--- config.mk ---
export PLATFORM = asap7
export DESIGN_NAME = cordic_result_stage
export DESIGN_NICKNAME = d
export VERILOG_FILES = /design/src/rtl/cordic_result_stage.sv
export SDC_FILE = /design/constraint.sdc
export NUM_CORES = 1
export LEC_CHECK = 0
export ABC_AREA = 1
export BUFFER_PORTS_ARGS = -buffer_cell BUFx4_ASAP7_75t_R
export CAP_MARGIN = 5
export CORE_ASPECT_RATIO = 0.6
export CORE_MARGIN = 1
export CORE_UTILIZATION = 45
export CORNER = WC
export CTS_CLUSTER_DIAMETER = 25
export DETAILED_ROUTE_END_ITERATION = 8
export PLACE_DENSITY = 0.7
export SYNTH_ARGS = -nofsm -noshare
export SYNTH_HDL_FRONTEND = slang
export SYNTH_SLANG_ARGS = --single-unit
--- constraint.sdc ---
# times in ps, capacitances in fF
create_clock -name clk -period 670 [get_ports clk]
set_input_delay 33.5 -clock clk [delete_from_list [all_inputs] [get_ports clk]]
set_output_delay 33.5 -clock clk [all_outputs]
set_load 10 [all_outputs]
--- src/rtl/cordic_result_stage.sv ---
// -----------------------------------------------------------------------------
// cordic_result_stage
//
// Output stage behind an unrolled (non-stallable) 21-bit CORDIC rotation
// pipeline. A tag delay line carries each accepted sample's valid bit and
// negate flag alongside the fixed-latency pipeline. When the tag arrives with
// the final x word, x is sign-corrected and clamped to [-ONE, +ONE]. The result
// is then pushed into a small FIFO that feeds a valid/ready consumer port.
// Upstream flow control uses credits: a sample is only admitted when a FIFO
// slot is guaranteed for it.
//
// Ports
//   clk          rising-edge clock
//   reset_n      asynchronous active-low reset
//   flush        synchronous clear of in-flight tags and buffered results
//   entry_valid  sample enters the CORDIC pipeline this cycle
//   entry_neg    1 = negate this sample's result
//   entry_ready  upstream may present a sample this cycle
//   cordic_x     signed final x word, PIPE_DEPTH cycles after entry
//   out_valid    out_data holds a result
//   out_ready    consumer accepts out_data
//   out_data     signed result, sign-extended to OUT_W
//   overflow_err sticky: a write hit a full FIFO
// -----------------------------------------------------------------------------
module cordic_result_stage #(
    parameter int PIPE_DEPTH = 4,
    parameter int FIFO_DEPTH = 4,
    parameter int FRAC       = 19,
    parameter int OUT_W      = 32
) (
    input  logic             clk,
    input  logic             reset_n,
    input  logic             flush,
    input  logic             entry_valid,
    input  logic             entry_neg,
    output logic             entry_ready,
    input  logic [20:0]      cordic_x,
    output logic             out_valid,
    input  logic             out_ready,
    output logic [OUT_W-1:0] out_data,
    output logic             overflow_err
);

    localparam int AW = (FIFO_DEPTH > 1) ? $clog2(FIFO_DEPTH) : 1;
    localparam int CW = AW + 1;
    localparam int IW = $clog2(PIPE_DEPTH + 1);
    localparam int SW = ((IW > CW) ? IW : CW) + 1;

    localparam logic signed [21:0] C_POS_ONE = 22'(1 << FRAC);
    localparam logic signed [21:0] C_NEG_ONE = -C_POS_ONE;

    // Negate (in 22 bits so -2^20 is representable) and clamp to [-ONE, +ONE].
    // The clamp absorbs CORDIC gain overshoot as well as the negated -2^20 case.
    function automatic logic [20:0] fix_up(input logic [20:0] x, input logic neg);
        logic signed [21:0] ext;
        logic signed [21:0] v;
        ext = {x[20], x};
        if (neg) begin
            v = -ext;
        end else begin
            v = ext;
        end
        if (v > C_POS_ONE) begin
            fix_up = C_POS_ONE[20:0];
        end else if (v < C_NEG_ONE) begin
            fix_up = C_NEG_ONE[20:0];
        end else begin
            fix_up = v[20:0];
        end
    endfunction

    logic [PIPE_DEPTH-1:0] r_tag_v;
    logic [PIPE_DEPTH-1:0] r_tag_n;
    logic [IW-1:0]         r_inflight;
    logic [20:0]           r_mem [FIFO_DEPTH];
    logic [AW-1:0]         r_wr_ptr;
    logic [AW-1:0]         r_rd_ptr;
    logic [CW-1:0]         r_count;
    logic                  r_overflow;

    logic                  w_entry;
    logic                  w_tag_valid;
    logic                  w_tag_neg;
    logic [20:0]           w_fixed;
    logic                  w_full;
    logic                  w_pop;
    logic                  w_wr;
    logic                  w_ovf;
    logic [SW-1:0]         w_credit_sum;
    logic [20:0]           w_head;

    assign w_entry      = entry_valid & entry_ready;
    assign w_tag_valid  = r_tag_v[PIPE_DEPTH-1];
    assign w_tag_neg    = r_tag_n[PIPE_DEPTH-1];
    assign w_fixed      = fix_up(cordic_x, w_tag_neg);
    assign w_full       = (r_count == CW'(FIFO_DEPTH));
    assign w_pop        = out_valid & out_ready;
    // A full FIFO can still take a write when the head leaves in the same cycle.
    assign w_wr         = w_tag_valid & (~w_full | w_pop);
    assign w_ovf        = w_tag_valid & w_full & ~w_pop;
    // Credits come from registered state only, so out_ready never reaches entry_ready.
    assign w_credit_sum = SW'(r_inflight) + SW'(r_count);
    assign w_head       = r_mem[r_rd_ptr];

    assign entry_ready  = (w_credit_sum < SW'(FIFO_DEPTH));
    assign out_valid    = (r_count != {CW{1'b0}});
    assign out_data     = {{(OUT_W-21){w_head[20]}}, w_head};
    assign overflow_err = r_overflow;

    // Tag delay line: shifts {entry, entry_neg} in step with the CORDIC pipeline.
    always_ff @(posedge clk or negedge reset_n) begin
        if (!reset_n) begin
            r_tag_v <= {PIPE_DEPTH{1'b0}};
            r_tag_n <= {PIPE_DEPTH{1'b0}};
        end else if (flush) begin
            r_tag_v <= {PIPE_DEPTH{1'b0}};
            r_tag_n <= {PIPE_DEPTH{1'b0}};
        end else begin
            r_tag_v[0] <= w_entry;
            r_tag_n[0] <= entry_neg;
            for (int i = 1; i < PIPE_DEPTH; i++) begin
                r_tag_v[i] <= r_tag_v[i-1];
                r_tag_n[i] <= r_tag_n[i-1];
            end
        end
    end

    // In-flight credit counter: up on accepted entry, down when its tag reaches the FIFO.
    always_ff @(posedge clk or negedge reset_n) begin
        if (!reset_n) begin
            r_inflight <= {IW{1'b0}};
        end else if (flush) begin
            r_inflight <= {IW{1'b0}};
        end else begin
            r_inflight <= r_inflight + IW'(w_entry) - IW'(w_tag_valid);
        end
    end

    // Result FIFO storage, pointers, occupancy and sticky overflow flag.
    always_ff @(posedge clk or negedge reset_n) begin
        if (!reset_n) begin
            for (int i = 0; i < FIFO_DEPTH; i++) begin
                r_mem[i] <= 21'd0;
            end
            r_wr_ptr   <= {AW{1'b0}};
            r_rd_ptr   <= {AW{1'b0}};
            r_count    <= {CW{1'b0}};
            r_overflow <= 1'b0;
        end else if (flush) begin
            r_wr_ptr <= {AW{1'b0}};
            r_rd_ptr <= {AW{1'b0}};
            r_count  <= {CW{1'b0}};
        end else begin
            if (w_wr) begin
                r_mem[r_wr_ptr] <= w_fixed;
                r_wr_ptr        <= r_wr_ptr + AW'(1'b1);
            end
            if (w_pop) begin
                r_rd_ptr <= r_rd_ptr + AW'(1'b1);
            end
            case ({w_wr, w_pop})
                2'b10:   r_count <= r_count + CW'(1'b1);
                2'b01:   r_count <= r_count - CW'(1'b1);
                default: r_count <= r_count;
            endcase
            if (w_ovf) begin
                r_overflow <= 1'b1;
            end
        end
    end

endmodule

--- asap7_excerpts/config.mk ---
# Excerpt of asap7/config.mk
# The design's config.mk overrides what is set with ?=.
export DONT_USE_CELLS          = *x1p*_ASAP7* *xp*_ASAP7*
export DONT_USE_CELLS          += SDF* ICG*
export PLACE_DENSITY ?= 0.60
export MIN_ROUTING_LAYER       ?= M2
export MIN_CLK_ROUTING_LAYER   ?= M4
export MAX_ROUTING_LAYER       ?= M7
--- asap7_excerpts/tech.lef ---
# Excerpt of asap7/lef/asap7_tech_1x_201209.lef
LAYER M1
  TYPE ROUTING ;
  DIRECTION VERTICAL ;
  PITCH 0.036 ;
  WIDTH 0.018 ;
END M1
LAYER M2
  TYPE ROUTING ;
  DIRECTION HORIZONTAL ;
  WIDTH 0.018 ;
  PITCH 0.045 0.036 ;
END M2
LAYER M3
  TYPE ROUTING ;
  DIRECTION VERTICAL ;
  PITCH 0.036 ;
  WIDTH 0.018 ;
END M3
LAYER M4
  TYPE ROUTING ;
  DIRECTION HORIZONTAL ;
  PITCH 0.048 ;
  WIDTH 0.024 ;
END M4
LAYER M5
  TYPE ROUTING ;
  DIRECTION VERTICAL ;
  PITCH 0.048 ;
  WIDTH 0.024 ;
END M5
LAYER M6
  TYPE ROUTING ;
  DIRECTION HORIZONTAL ;
  PITCH 0.064 ;
  WIDTH 0.032 ;
END M6
LAYER M7
  TYPE ROUTING ;
  DIRECTION VERTICAL ;
  PITCH 0.064 ;
  WIDTH 0.032 ;
  TYPE ROUTING ;
  DIRECTION VERTICAL ;
END M7
# Excerpt of asap7/lef/asap7sc7p5t_28_R_1x_220121a.lef
SITE asap7sc7p5t
  CLASS CORE ;
  SIZE 0.054 BY 0.270 ;
END asap7sc7p5t
--- asap7_excerpts/setRC.tcl ---
# Excerpt of asap7/setRC.tcl
# kohm/um and fF/um, for estimates until the routed wires are extracted.
set_layer_rc -layer M2 -resistance 4.62311E-02 -capacitance 1.84542E-01
set_layer_rc -layer M3 -resistance 3.63251E-02 -capacitance 1.53955E-01
set_layer_rc -layer M4 -resistance 2.03083E-02 -capacitance 1.89434E-01
set_layer_rc -layer M5 -resistance 1.93005E-02 -capacitance 1.71593E-01
set_layer_rc -layer M6 -resistance 1.18619E-02 -capacitance 1.76146E-01
set_layer_rc -layer M7 -resistance 1.25311E-02 -capacitance 1.47030E-01
set_wire_rc -signal -resistance 3.23151E-02 -capacitance 1.73323E-01
set_wire_rc -clock -resistance 5.13971E-02 -capacitance 1.44549E-01
--- asap7_excerpts/cells.lib ---
/* An excerpt, not the whole library; the values are those that the flow read. Cells: for some kinds
   of gate, the type with the most instances after synthesis of the first run. Some cells of the
   worst setup path after layout of the first run are included. Some of that path's arcs have their
   delay table, with only the index points near the path's slews and loads. Where several tables fit
   an arc's edges, the slowest sets its delay; tables that set no delay on this path are left out.
   Units and nominal conditions, the same in each file, are given once. Everything else is left out.
   */
/* asap7/lib/NLDM/asap7sc7p5t_AO_RVT_SS_nldm_211120.lib.gz */
library (asap7sc7p5t_AO_RVT_SS_nldm_211120) {
  delay_model : table_lookup;
  capacitive_load_unit (1,ff);
  leakage_power_unit : "1pW";
  time_unit : "1ps";
  voltage_unit : "1V";
  nom_temperature : 100;
  nom_voltage : 0.63;
  operating_conditions (PVT_0P63V_100C) {
    process : 1;
    temperature : 100;
    voltage : 0.63;
  }
  lu_table_template (delay_template_7x7_x1) {
    variable_1 : input_net_transition;
    variable_2 : total_output_net_capacitance;
  }
  cell (AOI21x1_ASAP7_75t_R) {
    area : 0.11664;
    pin (Y) {
      direction : output;
      function : "(!A1 * !B) + (!A2 * !B)";
      max_capacitance : 23.04;
      timing () {
        related_pin : "A2";
        timing_sense : negative_unate;
        timing_type : combinational;
        cell_rise (delay_template_7x7_x1) {
          index_1 ("20, 40");
          index_2 ("0.36, 0.72, 1.44, 2.88, 5.76, 11.52");
          values ( \
            "16.424, 18.8221, 23.4439, 32.6812, 50.951, 87.3792", \
            "19.9613, 22.8421, 28.1972, 37.7186, 55.9967, 92.5412" \
          );
        }
      }
    }
    pin (A1) {
      direction : input;
      capacitance : 1.02945;
    }
    pin (A2) {
      direction : input;
      capacitance : 0.885352;
    }
    pin (B) {
      direction : input;
      capacitance : 1.06635;
    }
  }
}
/* asap7/lib/NLDM/asap7sc7p5t_INVBUF_RVT_SS_nldm_220122.lib.gz */
library (asap7sc7p5t_INVBUF_RVT_SS_nldm_211120) {
  lu_table_template (delay_template_7x7_x1) {
    variable_1 : input_net_transition;
    variable_2 : total_output_net_capacitance;
  }
  cell (BUFx5_ASAP7_75t_R) {
    area : 0.11664;
    pin (Y) {
      direction : output;
      function : "A";
      max_capacitance : 184.32;
      timing () {
        related_pin : "A";
        timing_sense : positive_unate;
        timing_type : combinational;
        cell_rise (delay_template_7x7_x1) {
          index_1 ("80, 160, 320");
          index_2 ("11.52, 23.04");
          values ( \
            "66.8508, 82.1981", \
            "84.4135, 99.8449", \
            "108.501, 124.484" \
          );
        }
      }
    }
    pin (A) {
      direction : input;
      capacitance : 0.587514;
    }
  }
  cell (INVx1_ASAP7_75t_R) {
    area : 0.04374;
    leakage_power () {
      value : 707.158;
    }
    pin (Y) {
      direction : output;
      function : "!A";
      max_capacitance : 46.08;
    }
    pin (A) {
      direction : input;
      capacitance : 0.578766;
    }
  }
  cell (INVx2_ASAP7_75t_R) {
    area : 0.05832;
    pin (Y) {
      direction : output;
      function : "!A";
      max_capacitance : 92.16;
      timing () {
        related_pin : "A";
        timing_sense : negative_unate;
        timing_type : combinational;
        cell_rise (delay_template_7x7_x1) {
          index_1 ("20, 40, 80");
          index_2 ("11.52, 23.04");
          values ( \
            "47.0249, 83.9176", \
            "54.5015, 91.3986", \
            "69.9361, 106.631" \
          );
        }
      }
    }
    pin (A) {
      direction : input;
      capacitance : 1.10936;
    }
  }
}
/* asap7/lib/NLDM/asap7sc7p5t_OA_RVT_SS_nldm_211120.lib.gz */
library (asap7sc7p5t_OA_RVT_SS_nldm_211120) {
  lu_table_template (delay_template_7x7_x1) {
    variable_1 : input_net_transition;
    variable_2 : total_output_net_capacitance;
  }
  cell (OAI21x1_ASAP7_75t_R) {
    area : 0.11664;
    pin (Y) {
      direction : output;
      function : "(!A1 * !A2) + (!B)";
      max_capacitance : 46.08;
      timing () {
        related_pin : "B";
        timing_sense : negative_unate;
        timing_type : combinational;
        when : "(!A1 * A2)";
        cell_fall (delay_template_7x7_x1) {
          index_1 ("40, 80, 160");
          index_2 ("2.88, 5.76, 11.52");
          values ( \
            "32.918, 45.6785, 70.674", \
            "43.7124, 59.3138, 84.8061", \
            "58.4517, 79.5789, 112.051" \
          );
        }
      }
    }
    pin (A1) {
      direction : input;
      capacitance : 1.02824;
    }
    pin (A2) {
      direction : input;
      capacitance : 0.874367;
    }
    pin (B) {
      direction : input;
      capacitance : 1.16756;
    }
  }
}
/* asap7/lib/NLDM/asap7sc7p5t_SEQ_RVT_SS_nldm_220123.lib */
library (asap7sc7p5t_SEQ_RVT_SS_nldm_220123) {
  cell (DFFASRHQNx1_ASAP7_75t_R) {
    area : 0.37908;
    leakage_power () {
      value : 4004.39;
    }
    pin (QN) {
      direction : output;
      function : "IQN";
      max_capacitance : 46.08;
    }
    pin (CLK) {
      direction : input;
      capacitance : 0.433982;
    }
    pin (D) {
      direction : input;
      capacitance : 0.527811;
    }
    pin (RESETN) {
      direction : input;
      capacitance : 0.704025;
    }
    pin (SETN) {
      direction : input;
      capacitance : 1.02641;
    }
    ff (IQN,IQNN) {
      clear : "!SETN";
      clocked_on : "CLK";
      next_state : "!D";
      preset : "!RESETN";
    }
  }
}
/* asap7/lib/NLDM/asap7sc7p5t_SIMPLE_RVT_SS_nldm_211120.lib.gz */
library (asap7sc7p5t_SIMPLE_RVT_SS_nldm_211120) {
  lu_table_template (delay_template_7x7_x1) {
    variable_1 : input_net_transition;
    variable_2 : total_output_net_capacitance;
  }
  cell (NAND3x1_ASAP7_75t_R) {
    area : 0.16038;
    pin (Y) {
      direction : output;
      function : "(!A) + (!B) + (!C)";
      max_capacitance : 46.08;
      timing () {
        related_pin : "B";
        timing_sense : negative_unate;
        timing_type : combinational;
        cell_rise (delay_template_7x7_x1) {
          index_1 ("40, 80, 160");
          index_2 ("0.72, 1.44");
          values ( \
            "29.8894, 35.0387", \
            "40.4237, 47.2895", \
            "55.1163, 64.6572" \
          );
        }
      }
    }
    pin (A) {
      direction : input;
      capacitance : 1.2053;
    }
    pin (B) {
      direction : input;
      capacitance : 1.17111;
    }
    pin (C) {
      direction : input;
      capacitance : 1.11928;
    }
  }
  cell (NOR2x1_ASAP7_75t_R) {
    area : 0.08748;
    leakage_power () {
      value : 1352.53;
    }
    pin (Y) {
      direction : output;
      function : "(!A * !B)";
      max_capacitance : 46.08;
    }
    pin (A) {
      direction : input;
      capacitance : 0.940205;
    }
    pin (B) {
      direction : input;
      capacitance : 0.955654;
    }
  }
  cell (XOR2x2_ASAP7_75t_R) {
    area : 0.16038;
    pin (Y) {
      direction : output;
      function : "(A * !B) + (!A * B)";
      max_capacitance : 92.16;
      timing () {
        related_pin : "A";
        timing_sense : positive_unate;
        timing_type : combinational;
        when : "!B";
        cell_rise (delay_template_7x7_x1) {
          index_1 ("20, 40");
          index_2 ("1.44, 2.88, 5.76");
          values ( \
            "36.2859, 42.2609, 52.5543", \
            "41.1079, 47.035, 57.3539" \
          );
        }
      }
    }
    pin (A) {
      direction : input;
      capacitance : 0.847255;
    }
    pin (B) {
      direction : input;
      capacitance : 0.901156;
    }
  }
}
After elaboration in Yosys (flattened, before gate mapping)
Index checks and enable logic that the tools add are counted.
{"block": "op_classes", "reduce_logical": 7, "n_lt_le_gt_ge": 6, "bitwise_logic": 11, "eq_ne": 3, "mux": 18, "add_sub_neg": 8}
{"op": "$mux 21", "n": 5}
{"op": "$bwmux 84", "n": 1}
{"op": "$bmux 21 s2", "n": 1}
{"op": "$demux 21 s2", "n": 1}
{"op": "$gt 22x21->1 const B", "n": 1}
{"op": "$lt 22x20->1 const B", "n": 1}
{"op": "$mux 22", "n": 1}
{"op": "$neg 21->22", "n": 1}
{"op": "$mux 2", "n": 4}
{"op": "$mux 4", "n": 2}
{"op": "$ge 3x3->1 const B", "n": 2}
{"op": "$mux 3", "n": 2}
{"op": "$not 2->3", "n": 2}
{"op": "$pmux 3 s2", "n": 1}
{"op": "$reduce_bool 3->1", "n": 2}
{"op": "$and 1x1->1", "n": 5}
{"op": "$add 2x1->2 const B", "n": 2}
{"op": "$add 3x3->4", "n": 1}
{"op": "$lt 4x3->1 const B", "n": 1}
{"op": "$reduce_and 2->1", "n": 2}
{"op": "$reduce_bool 2->1", "n": 2}
{"op": "$add 3x1->3", "n": 1}
{"op": "$add 3x1->3 const B", "n": 1}
{"op": "$eq 3x3->1 const B", "n": 1}
{"op": "other kinds (8)", "n": 10}
{"block": "word_totals", "word_cells": 64, "input_bits": 27, "output_inout_bits": 35, "ff_bits": 103}

Longest topological paths before layout
Gate-level depths: netlist of the first run.
{"block": "logic_depth", "ltp_word": 7, "depth_mapped": 12, "mapped_depth_nobuf": 10}

Worst setup path after synthesis of the first run
Ideal clock, no wire load.
{"block": "synth_timing", "kind": "register to register", "from": "register r_count[1]", "to": "register r_count[2]", "setup_ps": 36.8, "stages_incl_launch_ff": 11, "path_slack_ps": 150.5, "arrival_ps": 482.7, "required_ps": 633.2, "cell_sequence": "DFFASRHQNx1 -> NAND2x1 -> INVx1 -> NAND2x1 -> NAND2x1 -> INVx1 -> NAND2x1 -> INVx1 -> AO22x1 -> OAI21x1 -> AOI21x1"}
{"block": "synth_via", "elab_chain_len": 7, "elab_cells_between_ends": 13, "cone_classes": "add/sub (2); eq/ne (3); mux (2); bitwise (4); reduce/logical (2)"}
{"element": "from (decl)", "line": "78", "source": "logic [CW-1:0] r_count;"}
{"element": "from (signal assigned)", "line": "147", "source": "r_count <= {CW{1'b0}};"}
{"element": "from (signal assigned)", "line": "152", "source": "r_count <= {CW{1'b0}};"}
{"element": "from (signal assigned)", "line": "162", "source": "2'b10: r_count <= r_count + CW'(1'b1);"}
{"element": "$reduce_bool 3->1 (*)", "line": "106", "source": "assign out_valid = (r_count != {CW{1'b0}});"}
{"element": "net out_valid", "line": "38", "source": "output logic out_valid,"}
{"element": "$and 1x1->1 (*)", "line": "97", "source": "assign w_pop = out_valid & out_ready;"}
{"element": "$or 1x1->1", "line": "99", "source": "assign w_wr = w_tag_valid & (~w_full | w_pop);"}
{"element": "$and 1x1->1", "line": "99"}
{"element": "$eq 2x1->1 / $eq 2x2->1 (equally long branches)", "line": "161", "source": "case ({w_wr, w_pop})"}
{"element": "$pmux 3 s2", "line": "161"}
{"element": "$mux 3", "line": "149", "source": "end else if (flush) begin"}
Mark *: on every way through the listed nets, which the timed path passes. The rest lies on a longest branch.
A chain may end at the register's enable or synchronous reset.

Worst setup path in the final report of the first run
{"block": "layout_timing", "from": "register r_tag_n[3]", "to": "register r_mem[0] (netlist name)"}
{"block": "layout_via", "elab_chain_len": 5, "elab_cells_between_ends": 6, "cone_classes": "order compare (2); mux (4)"}
{"element": "from (decl)", "line": "73", "source": "logic [PIPE_DEPTH-1:0] r_tag_n;"}
{"element": "from (signal assigned)", "line": "114", "source": "r_tag_n <= {PIPE_DEPTH{1'b0}};"}
{"element": "from (signal assigned)", "line": "117", "source": "r_tag_n <= {PIPE_DEPTH{1'b0}};"}
{"element": "from (signal, indexed assignment)", "line": "123", "source": "r_tag_n[i] <= r_tag_n[i-1];"}
{"element": "$mux 22 (*)", "line": "58", "source": "if (neg) begin"}
{"element": "$lt 22x20->1", "line": "65", "source": "end else if (v < C_NEG_ONE) begin"}
{"element": "$mux 21", "line": "65"}
{"element": "$mux 21 (*)", "line": "63", "source": "if (v > C_POS_ONE) begin"}
{"element": "$bwmux 84 (*)", "line": "155", "source": "r_mem[r_wr_ptr] <= w_fixed;"}
{"element": "to (signal, indexed assignment)", "line": "155"}
{"element": "to (decl)", "line": "75", "source": "logic [20:0] r_mem [FIFO_DEPTH];"}
Every way passes the cells marked *; elsewhere a longest branch is shown, timed or not.

Use of the excerpt's cells after synthesis of the first run
{"cell_type": "NOR2x1", "n": 121, "area_um2": 10.585}
{"cell_type": "DFFASRHQNx1", "n": 103, "area_um2": 39.045}
{"cell_type": "INVx1", "n": 103, "area_um2": 4.505}
{"cell_type": "AOI21x1", "n": 79, "area_um2": 9.215}
{"cell_type": "XOR2x2", "n": 17, "area_um2": 2.726}
{"cell_type": "OAI21x1", "n": 9, "area_um2": 1.050}
{"cell_type": "NAND3x1", "n": 3, "area_um2": 0.481}
{"cell_type": "INVx2", "n": 1, "area_um2": 0.058}
{"cell_type": "other types (25)", "n": 280, "area_um2": 28.125}
{"cell_type": "total", "n": 716, "area_um2": 95.791}

Worst setup path after layout of the first run, arc by arc
Loads are pin plus wire capacitance. Wire resistance can move a delay away from a plain table lookup.
{"block": "layout_launch", "kind": "register to register", "launch_clk_at_ps": 99.4}
{"cell_type": "DFFASRHQNx1", "pins": "CLK->QN", "edge_in_out": "rise->fall", "wire_delay_in_ps": 0.0, "input_transition_ps": 48.9, "fanout": 2, "load_fF": 1.70, "arc_delay_ps": 107.1}
{"cell_type": "INVx2", "pins": "A->Y", "edge_in_out": "fall->rise", "wire_delay_in_ps": 0.1, "input_transition_ps": 47.9, "fanout": 13, "load_fF": 14.82, "arc_delay_ps": 67.4}
{"cell_type": "OAI21x1", "pins": "B->Y", "edge_in_out": "rise->fall", "wire_delay_in_ps": 0.9, "input_transition_ps": 116.0, "fanout": 4, "load_fF": 3.85, "arc_delay_ps": 56.3}
{"cell_type": "NAND3x1", "pins": "B->Y", "edge_in_out": "fall->rise", "wire_delay_in_ps": 0.2, "input_transition_ps": 66.1, "fanout": 1, "load_fF": 0.92, "arc_delay_ps": 38.5}
{"cell_type": "XOR2x2", "pins": "A->Y", "edge_in_out": "rise->rise", "wire_delay_in_ps": 0.1, "input_transition_ps": 39.0, "fanout": 3, "load_fF": 2.09, "arc_delay_ps": 43.5}
{"cell_type": "NOR2x1", "pins": "B->Y", "edge_in_out": "rise->fall", "wire_delay_in_ps": 0.2, "input_transition_ps": 24.5, "fanout": 1, "load_fF": 0.92, "arc_delay_ps": 17.8}
{"cell_type": "AOI21x1", "pins": "A2->Y", "edge_in_out": "fall->rise", "wire_delay_in_ps": 0.1, "input_transition_ps": 34.4, "fanout": 6, "load_fF": 7.76, "arc_delay_ps": 66.9}
{"cell_type": "BUFx5", "pins": "A->Y", "edge_in_out": "rise->rise", "wire_delay_in_ps": 0.6, "input_transition_ps": 123.4, "fanout": 8, "load_fF": 17.06, "arc_delay_ps": 82.1}
{"cell_type": "NAND2x2", "pins": "B->Y", "edge_in_out": "rise->fall", "wire_delay_in_ps": 4.7, "input_transition_ps": 64.2, "fanout": 4, "load_fF": 4.16, "arc_delay_ps": 31.1}
{"cell_type": "AOI21x1", "pins": "A2->Y", "edge_in_out": "fall->rise", "wire_delay_in_ps": 0.3, "input_transition_ps": 37.3, "fanout": 1, "load_fF": 0.69, "arc_delay_ps": 22.1}
{"block": "layout_path_end", "arrival_ps": 639.4, "required_ps": 738.6, "path_slack_ps": 99.2}

==> impl_metrics.ini, run 1 <==
[sta]
rsz0062_at_grt = no
min_period_over_period_pct = 85.2
hold_ws_ps = 10.5
report.final.slew_viol_count = 0
setup_viol = 0
final.min_clock_period_ps = 571
slew_headroom_pct = 12.5
worstMarginPinSlew_ps = 280
fmax_ghz = 1.75
setup_tns_ps = 0
hold_viol = 0
finClkSkew_ps = 8.80

[routing]
route.antenna.remaining_nets = 0
num_vias = 6163
avgViaCountPerCell = 6.51
dr.pass1.iters = 3
drt_wl_total_microns = 1750
routedWlPerCell_microns = 1.85
drc = 0
drt-initial-drc-count = 114

[power_and_ir_drop]
powerDensity_nw_per_um2 = 5360
leakage_nw = 991
peakVddDrop_mv = 2.60

[floorplanning]
ios = 62
coreArea_sq_um = 208
num_rows = 41
dieArea_sq_um = 277
start_util_pct = 46.0
die_y_microns = 13.3
die_x_microns = 20.8

[layout]
fin_util_pct = 51.5
design_area_sq_um = 107
multi_input_area_sq_um = 46.5
drive_gt1_share_pct = 19.6
ff_latch_area_sq_um = 39.0
diodes = 0
n_fill_cell = 1128
fin_cells = 946
nets = 887
syn_to_final_growth_pct = 11.9

[setup_path]
r2r_setup_slack_ps = 99
crit_arrival_ps = 639
slowest_delay_ps = 107
rr_endpoint = r_mem[0]
reg2regPathDepth = 9
path_max_fanout = 13
required_ps = 739
r2r_start = r_tag_n[3]
start_kind = flip-flop
cp_slowest_cell = DFFASRHQNx1
path_class = reg -> reg
crit_chain = INVx2, OAI21x1, NAND3x1, XOR2x2, NOR2x1, AOI21x1, BUFx5, NAND2x2, AOI21x1
critPathCaptureType = flip-flop
crit_top_cell = AOI21x1

[outcome]
status = completed

[place]
place_inst = 921
routabilityCongestion = 0.562
hpwl_microns = 1210
dpl-instance-area_sq_um = 104
numPortBuffers = 61

[hold_path]
hold_start = flush
hp-class = in -> reg
worstHoldPathCells = 4
hold_end = r_tag_n[3]

[clocking]
clk_pin_slew_ps = 49
ctsResizeCount = 0
cts_buffers = 9
cts_max_path_buffers = 2
h-tree-depth = 3
clk_latency_ps = 100
cts-root-buf = BUFx4
cts_tree = done
cts.sinks = 103

[grt]
overflow = 0
grt_util_m4_pct = 2.43
grt_use_total_pct = 8.06
grt.m3_usage_pct = 13.7
grt_pass1_wl_microns = 2870
grt_pass1_vias = 5586
grt_max_degree = 71
busiest_layer = M2
m2_usage_pct = 22.4

[logic_synthesis]
yosysUniqueCellTypes = 33
yosysWarnings = 1
syn_avg_cell_area_sq_um = 0.134
synth_area_sq_um = 95.8
syn_inst = 716
ys_seq_elements = 103
yosysSeqAreaShare_pct = 40.8

[job]
maxCapViolations = 0
[synth_stat cells]
library cell,count,area share [%]
NOR2x1,121,11
DFFASRHQNx1,103,41
INVx1,103,4.7
AO21x1,99,9.0
AOI21x1,79,9.6
NAND2x1,60,5.5
BUFx2,32,2.4
XOR2x2,17,2.8
NOR2x2,14,2.1
BUFx6f,12,1.8
NAND2x2,12,1.8
AND3x1,9,0.82
OAI21x1,9,1.1
AND2x2,8,0.73
OA21x2,6,0.64
XNOR2x2,6,1.0
OR3x1,4,0.37
NAND3x1,3,0.50
AND2x6,2,0.37
BUFx12f,2,0.55
BUFx4f,2,0.24
OA211x2,2,0.24
AO22x1,1,0.14
AO32x1,1,0.12
BUFx10,1,0.21
BUFx12,1,0.24
BUFx16f,1,0.33
FAx1,1,0.21
INVx2,1,0.061
OR2x2,1,0.091
OR4x2,1,0.12
OR5x2,1,0.14
TIEHIx1,1,0.046
[logic make-up after synthesis]
family / count (synthesis) / synth area share, %
adder cells (fa/ha/maj): 1 / 0.213
XOR/XNOR: 23 / 3.85
buffers and inverters: 155 / 10.6
AO/OA/AOI/OAI: 197 / 20.9
AND/OR/NAND/NOR: 236 / 23.6
other: 1 / 0.0457
flip-flops: 103 / 40.8
[worst max path at each step]
stage                 from         end  slack (ps)  cells past startpoint
3_3_place_gp   cordic_x[0]   r_mem[42]         115                     12
2_1_floorplan   r_count[1]  r_count[2]         151                     10
6_report        r_tag_n[3]    r_mem[0]          99                      9
3_5_place_dp   cordic_x[0]   r_mem[48]         107                     12
5_1_grt         r_tag_n[3]   r_mem[27]          78                      9
4_1_cts         r_tag_n[3]   r_mem[48]         100                      9
[stage by stage]
| stage | power [mW] | worst slack [ps] |
|---|---|---|
| 2_1_floorplan | 0.433 | 151 |
| 3_3_place_gp | 0.498 | 115 |
| 3_5_place_dp | 0.499 | 107 |
| 5_1_grt | 0.596 | 77.7 |
| 6_report | 0.575 | 99.2 |
| 4_1_cts | 0.579 | 99.6 |
[layout by cell type (no fill, tap or decap), drive strengths merged]
master / Yosys / final
AO21: 99 / 99
TIEHI: 1 / 103
AND3: 9 / 9
AO32: 1 / 1
FA: 1 / 1
INV: 104 / 108
XNOR2: 6 / 6
OAI21: 9 / 9
OR3: 4 / 4
OR2: 1 / 1
NAND2: 72 / 72
CKINVDC: 0 / 2
BUF: 51 / 91
NOR2: 135 / 135
DFFASRHQN: 103 / 103
OR4: 1 / 1
AND2: 10 / 10
XOR2: 17 / 17
OA21: 6 / 6
AOI21: 79 / 79
OA211: 2 / 2
NAND3: 3 / 3
OR5: 1 / 1
AO22: 1 / 1
[critical path: cells and delay by family (launching register included)]
| kind | cells | cell delay (ps) |
|---|---|---|
| xor gates and xnor gates | 1 | 43 |
| AOI/OAI and AO/OA | 3 | 145 |
| DFF | 1 | 107 |
| and+or+nand+nor | 3 | 87 |
| buffers and inverters | 2 | 149 |
[cell type report]
class | instances | share of cell area, %
inverter | 104 | 4.27
tie | 103 | 4.20
clock buffer | 10 | 1.05
timing repair buffer | 81 | 7.41
clock inverter | 6 | 0.979
sequential | 103 | 36.4
multi-input combinational | 457 | 43.4
tap | 82 | 2.23
[report_power, final]
part,internal [mW],leakage (nW),total [mW],switching [mW]
clock,0.0290,29.5,0.0806,0.0516
combinational,0.127,753,0.352,0.224
sequential,0.129,208,0.142,0.0133
[flip-flops by register name, indices dropped and copies added (netlist names)]
name,cells
r_count,3
r_wr_ptr,2
overflow_err,1
r_tag_n,4
r_mem,84
r_rd_ptr,2
r_tag_v,4
r_inflight,3
[what timing repair did]
item / in CTS / in global routing
endpoints found under the setup margin: 0 / 0
hold buffers: 8 / 1
setup buffers: 0 / 0
hold endpoints to repair: 80 / 1
[per-layer routing]
metal	vias up	wire length [microns]
M5	0	29
M1	2399	-
M7	-	0
M3	341	732
M6	0	0
M2	3389	797
M4	34	191
Note: power is estimated with default switching activity, not from simulation.
==> run 2, diff against run 1 <==
--- a/config.mk
+++ b/config.mk
@@ -12,9 +12,11 @@
 export CORE_MARGIN = 1
 export CORE_UTILIZATION = 45
 export CORNER = WC
+export CTS_BUF_LIST = BUFx8_ASAP7_75t_R BUFx16f_ASAP7_75t_R
 export CTS_CLUSTER_DIAMETER = 25
 export DETAILED_ROUTE_END_ITERATION = 8
 export PLACE_DENSITY = 0.7
+export RECOVER_POWER = 25
 export SYNTH_ARGS = -nofsm -noshare
 export SYNTH_HDL_FRONTEND = slang
 export SYNTH_SLANG_ARGS = --single-unit
==> impl_metrics.ini, run 2 (same netlist as run 1, synthesis figures left out) <==
[outcome]
status = finished with violations
violations = max-slew violations

[grt]
overflow = 0
grt_pass1_vias = 5540
grt_max_degree = 71
grt_pass1_wl_microns = 2840
grt_use_total_pct = 7.97

[clocking]
cts.sinks = 103
clk_pin_slew_ps = 31
cts_buffers = 9
cts_tree = done
h-tree-depth = 3
ctsResizeCount = 0
cts_max_path_buffers = 2
clk_latency_ps = 80
cts-root-buf = BUFx8

[floorplanning]
start_util_pct = 46.0
ios = 62
coreArea_sq_um = 208
die_y_microns = 13.3
die_x_microns = 20.8
num_rows = 41
dieArea_sq_um = 277

[routing]
drt-initial-drc-count = 95
avgViaCountPerCell = 6.51
drt_wl_total_microns = 1740
num_vias = 6116
drc = 0
dr.pass1.iters = 4
route.antenna.remaining_nets = 0
drt-m2-wl_microns = 786
m4_length_microns = 185
wl_m3_microns = 737
routedWlPerCell_microns = 1.85
top_layer = M5

[layout]
top_register = r_mem
largestRegisters = r_mem x84, r_tag_n x4, r_tag_v x4
largest_reg_flops = 84
drive_gt1_share_pct = 18.9
final_cell_mix = 121 x NOR2x1, 103 x DFFASRHQNx1, 103 x TIEHIx1
fin_util_pct = 51.5
nets = 880
syn_to_final_growth_pct = 11.9
layout_commonest_cell = NOR2x1
diodes = 0

[place]
routabilityCongestion = 0.562
hpwl_microns = 1210
numPortBuffers = 61

[sta]
worstMarginPinSlew_ps = 489
setup_tns_ps = 0
final.min_clock_period_ps = 567
fmax_ghz = 1.76
setup_viol = 0
report.final.slew_viol_count = 71
hold_viol = 0
slew_headroom_pct = -52.7
rsz0062_at_grt = no
min_period_over_period_pct = 84.7
finClkSkew_ps = 5.95
hold_ws_ps = 18.2

[hold_path]
worstHoldPathCells = 3
hold_end = r_tag_v[3]
hp-class = in -> reg
hold_start = flush

[setup_path]
path_class = reg -> reg
crit_buf_inv = 2
slowest_delay_ps = 102
r2r_start = r_tag_n[3]
reg2regPathDepth = 9
crit_top_cell = AOI21x1
crit_chain = INVx2, OAI21x1, NAND3x1, XOR2x2, NOR2x1, AOI21x1, BUFx5, NAND2x2, AOI21x1
start_kind = flip-flop
required_ps = 716
rr_endpoint = r_mem[48]
cp_slowest_cell = DFFASRHQNx1
r2r_setup_slack_ps = 103
crit_arrival_ps = 614
path_max_fanout = 13
critPathCaptureType = flip-flop
cp_top_family = buffers and inverters

[power_and_ir_drop]
peakVddDrop_mv = 2.54
leakage_nw = 995
powerDensity_nw_per_um2 = 5490

[job]
maxCapViolations = 0
-- run 2: cell count changes in the layout (fill, tap and decap cells not counted), sizes merged --
cell / before / now
INV: 108 / 109
BUF: 91 / 83
-- run 2: area by class of cell --
cell class / count / area, sq um
fillers: 1118 / 101
clock inverters: 7 / 1.11
flip-flops and latches: 103 / 39.0
clock buffers: 9 / 1.57
well taps: 82 / 2.39
tie cells: 103 / 4.51
multi-input cells: 457 / 46.5
inverters: 104 / 4.58
repair buffers: 74 / 7.41
-- run 2: worst max-delay path by stage --
stage,start,end,cells past startpoint
after detailed placement,cordic_x[0],r_mem[48],12
after global placement,cordic_x[0],r_mem[42],12
after global routing,r_tag_n[3],r_mem[27],9
final,r_tag_n[3],r_mem[48],9
after CTS,r_tag_n[3],r_mem[48],9
after floorplan,r_count[1],r_count[2],10
-- run 2: worst reg2reg max path: cells and delay by family, from the launching register on --
kind / cells / stage delay [ps]
flip-flops: 1 / 102
AO/OA/AOI/OAI: 3 / 146
AND/OR/NAND/NOR: 3 / 92
buffers and inverters: 2 / 150
XOR/XNOR: 1 / 44
-- run 2: routing by layer --
metal,global-route usage (%),vias to the layer above
M1,-,2385
M2,22.2,3358
M3,13.7,341
M4,2.35,32
M5,1.28,0
M6,0,0
M7,0,-
-- run 2: through the flow --
step / setup WS, ps / instances / instance area, sq um / power [mW]
final: 103 / 939 / 107 / 0.588
after global routing: 80.8 / 939 / 107 / 0.609
after CTS: 103 / 939 / 107 / 0.593
after detailed placement: 107 / 921 / 104 / 0.499
after global placement: 115 / 921 / 104 / 0.498
after floorplan: 151 / 818 / 100 / 0.433
-- run 2: power breakdown --
part	leakage, nW	total (mW)	internal, mW	switching, mW
sequential	208	0.143	0.129	0.0133
combinational	746	0.351	0.127	0.224
clock	40.8	0.0939	0.0410	0.0528
total	995	0.588	0.297	0.290
-- run 2: repair_timing --
| action | in CTS | in global routing |
|---|---|---|
| setup buffers | 0 | 0 |
| hold buffers | 2 | 0 |
| hold endpoints to repair | 8 | 0 |
==> run 3, diff against run 2 <==
==> constraint.sdc (replaced) <==
# times in ps, capacitances in fF
create_clock -name clk -period 530 [get_ports clk]
set_input_delay 26.5 -clock clk [delete_from_list [all_inputs] [get_ports clk]]
set_output_delay 26.5 -clock clk [all_outputs]
set_load 10 [all_outputs]
==> impl_metrics.ini, run 3 (same netlist as run 1, synthesis figures left out) <==
[sta]
finClkSkew_ps = 4.25
setup_viol = 0
report.final.slew_viol_count = 60
fmax_ghz = 1.95
min_period_over_period_pct = 96.6
hold_viol = 0
rsz0062_at_grt = yes
worstMarginPinSlew_ps = 428
final.min_clock_period_ps = 512
setup_tns_ps = 0
slew_headroom_pct = -33.6

[floorplanning]
num_rows = 41
die_x_microns = 20.8
ios = 62
die_y_microns = 13.3
start_util_pct = 46.0
coreArea_sq_um = 208
dieArea_sq_um = 277

[layout]
n_fill_cell = 1107
drive_gt1_share_pct = 19.8
final_cell_mix = 121 x NOR2x1, 105 x INVx1, 103 x DFFASRHQNx1, 103 x TIEHIx1, 99 x AO21x1
largestRegisters = r_mem x84, r_tag_n x4, r_tag_v x4
nets = 893
layout_commonest_cell = NOR2x1
design_area_sq_um = 108
fin_util_pct = 51.7
diodes = 0
largest_reg_flops = 84
top_register = r_mem
syn_to_final_growth_pct = 12.3

[grt]
grt_use_total_pct = 8.04
grt_max_degree = 60
grt_pass1_wl_microns = 2840
grt_pass1_vias = 5541
overflow = 0

[routing]
routedWlPerCell_microns = 1.85
avgViaCountPerCell = 6.46
num_vias = 6140
dr.pass1.iters = 2
drt-initial-drc-count = 65
drc = 0
drt_wl_total_microns = 1760
route.antenna.remaining_nets = 0

[outcome]
violations = max-slew violations
status = finished with violations

[clocking]
cts_buffers = 9
cts_max_path_buffers = 2
cts.sinks = 103
h-tree-depth = 3
cts_tree = done
cts-root-buf = BUFx8
clk_pin_slew_ps = 27
clk_latency_ps = 79

[place]
routabilityCongestion = 0.558
hpwl_microns = 1290
dpl-instance-area_sq_um = 105
numPortBuffers = 61

[power_and_ir_drop]
powerDensity_nw_per_um2 = 6840
leakage_nw = 1020
power_mw = 0.736
peakVddDrop_mv = 3.52

[setup_path]
critPathCaptureType = flip-flop
path_max_fanout = 17
required_ps = 578
path_class = reg -> reg
crit_arrival_ps = 560
start_kind = flip-flop

[job]
maxCapViolations = 0

[hold_path]
hp-class = in -> reg
run 3: cell types whose count changed in the layout (fill, tap and decap cells not counted), sizes merged:
cell	before	now
BUF	83	96
CKINVDC	2	0
INV	109	110
run 3: layout make-up:
type | count | area [sq um] | area share (%)
flip-flops and latches | 103 | 39.0 | 36.3
tie cells | 103 | 4.51 | 4.19
clock buffers | 9 | 1.57 | 1.46
repair buffers | 87 | 8.59 | 7.98
multi-input cells | 457 | 46.6 | 43.3
well taps | 82 | 2.39 | 2.22
clock inverters | 6 | 0.379 | 0.352
inverters | 104 | 4.58 | 4.25
run 3: final timing paths:
| check | startpoint | to | slack, ps | cells past startpoint |
|---|---|---|---|---|
| setup / recovery | r_count[1] | r_mem[54] | 18 | 8 |
| hold reg to reg | r_tag_v[1] | r_tag_v[2] | 72 | 1 |
| setup reg to reg | r_count[1] | r_mem[54] | 18 | 8 |
| hold / removal | flush | r_tag_v[2] | 12 | 3 |
| max in group asynchronous | reset_n | r_mem[74] | 263 | 3 |
| min in group asynchronous | reset_n | r_tag_v[2] | 57 | 2 |
run 3: what timing repair did:
action	CTS	global route
hold buffers	3	0
gates resized for setup	0	2
setup endpoints to repair	0	27
setup buffers	0	0
hold endpoints to repair	63	0
run 3: worst max-delay path, stage by stage, from the launching register on:
cell	delay, ps
DFFASRHQNx1	117
NAND2x1	39
OR3x1	45
NAND2x1	29
NOR2x1	45
AND3x2	73
BUFx5	64
NOR2x1	34
AOI21x1	23
run 3: layer usage:
layer / track usage (%) / vias to the layer above / wire (microns) / share of wire, %
M1: - / 2410 / - / -
M4: 2.81 / 34 / 198 / 11
M3: 13.5 / 362 / 742 / 42
M7: 0 / - / 0 / 0
M5: 1.70 / 0 / 33 / 1.9
M2: 21.9 / 3334 / 785 / 45
M6: 0 / 0 / 0 / 0
run 3: per-stage QoR:
step / hold slack (ps) / setup slack [ps] / cells
finish: 12.3 / 18.3 / 951
global route: 8.74 / -11.1 / 951
CTS: 9.65 / 1.55 / 951
detailed placement: 72.9 / 9.30 / 933
global placement: 71.9 / 19.7 / 933
floorplan: -1.75 / 10.5 / 818
run 3: power by group:
part / switching, mW / internal (mW) / total, mW
sequential: 0.0166 / 0.164 / 0.180
combinational: 0.285 / 0.163 / 0.448
clock: 0.0595 / 0.0482 / 0.108
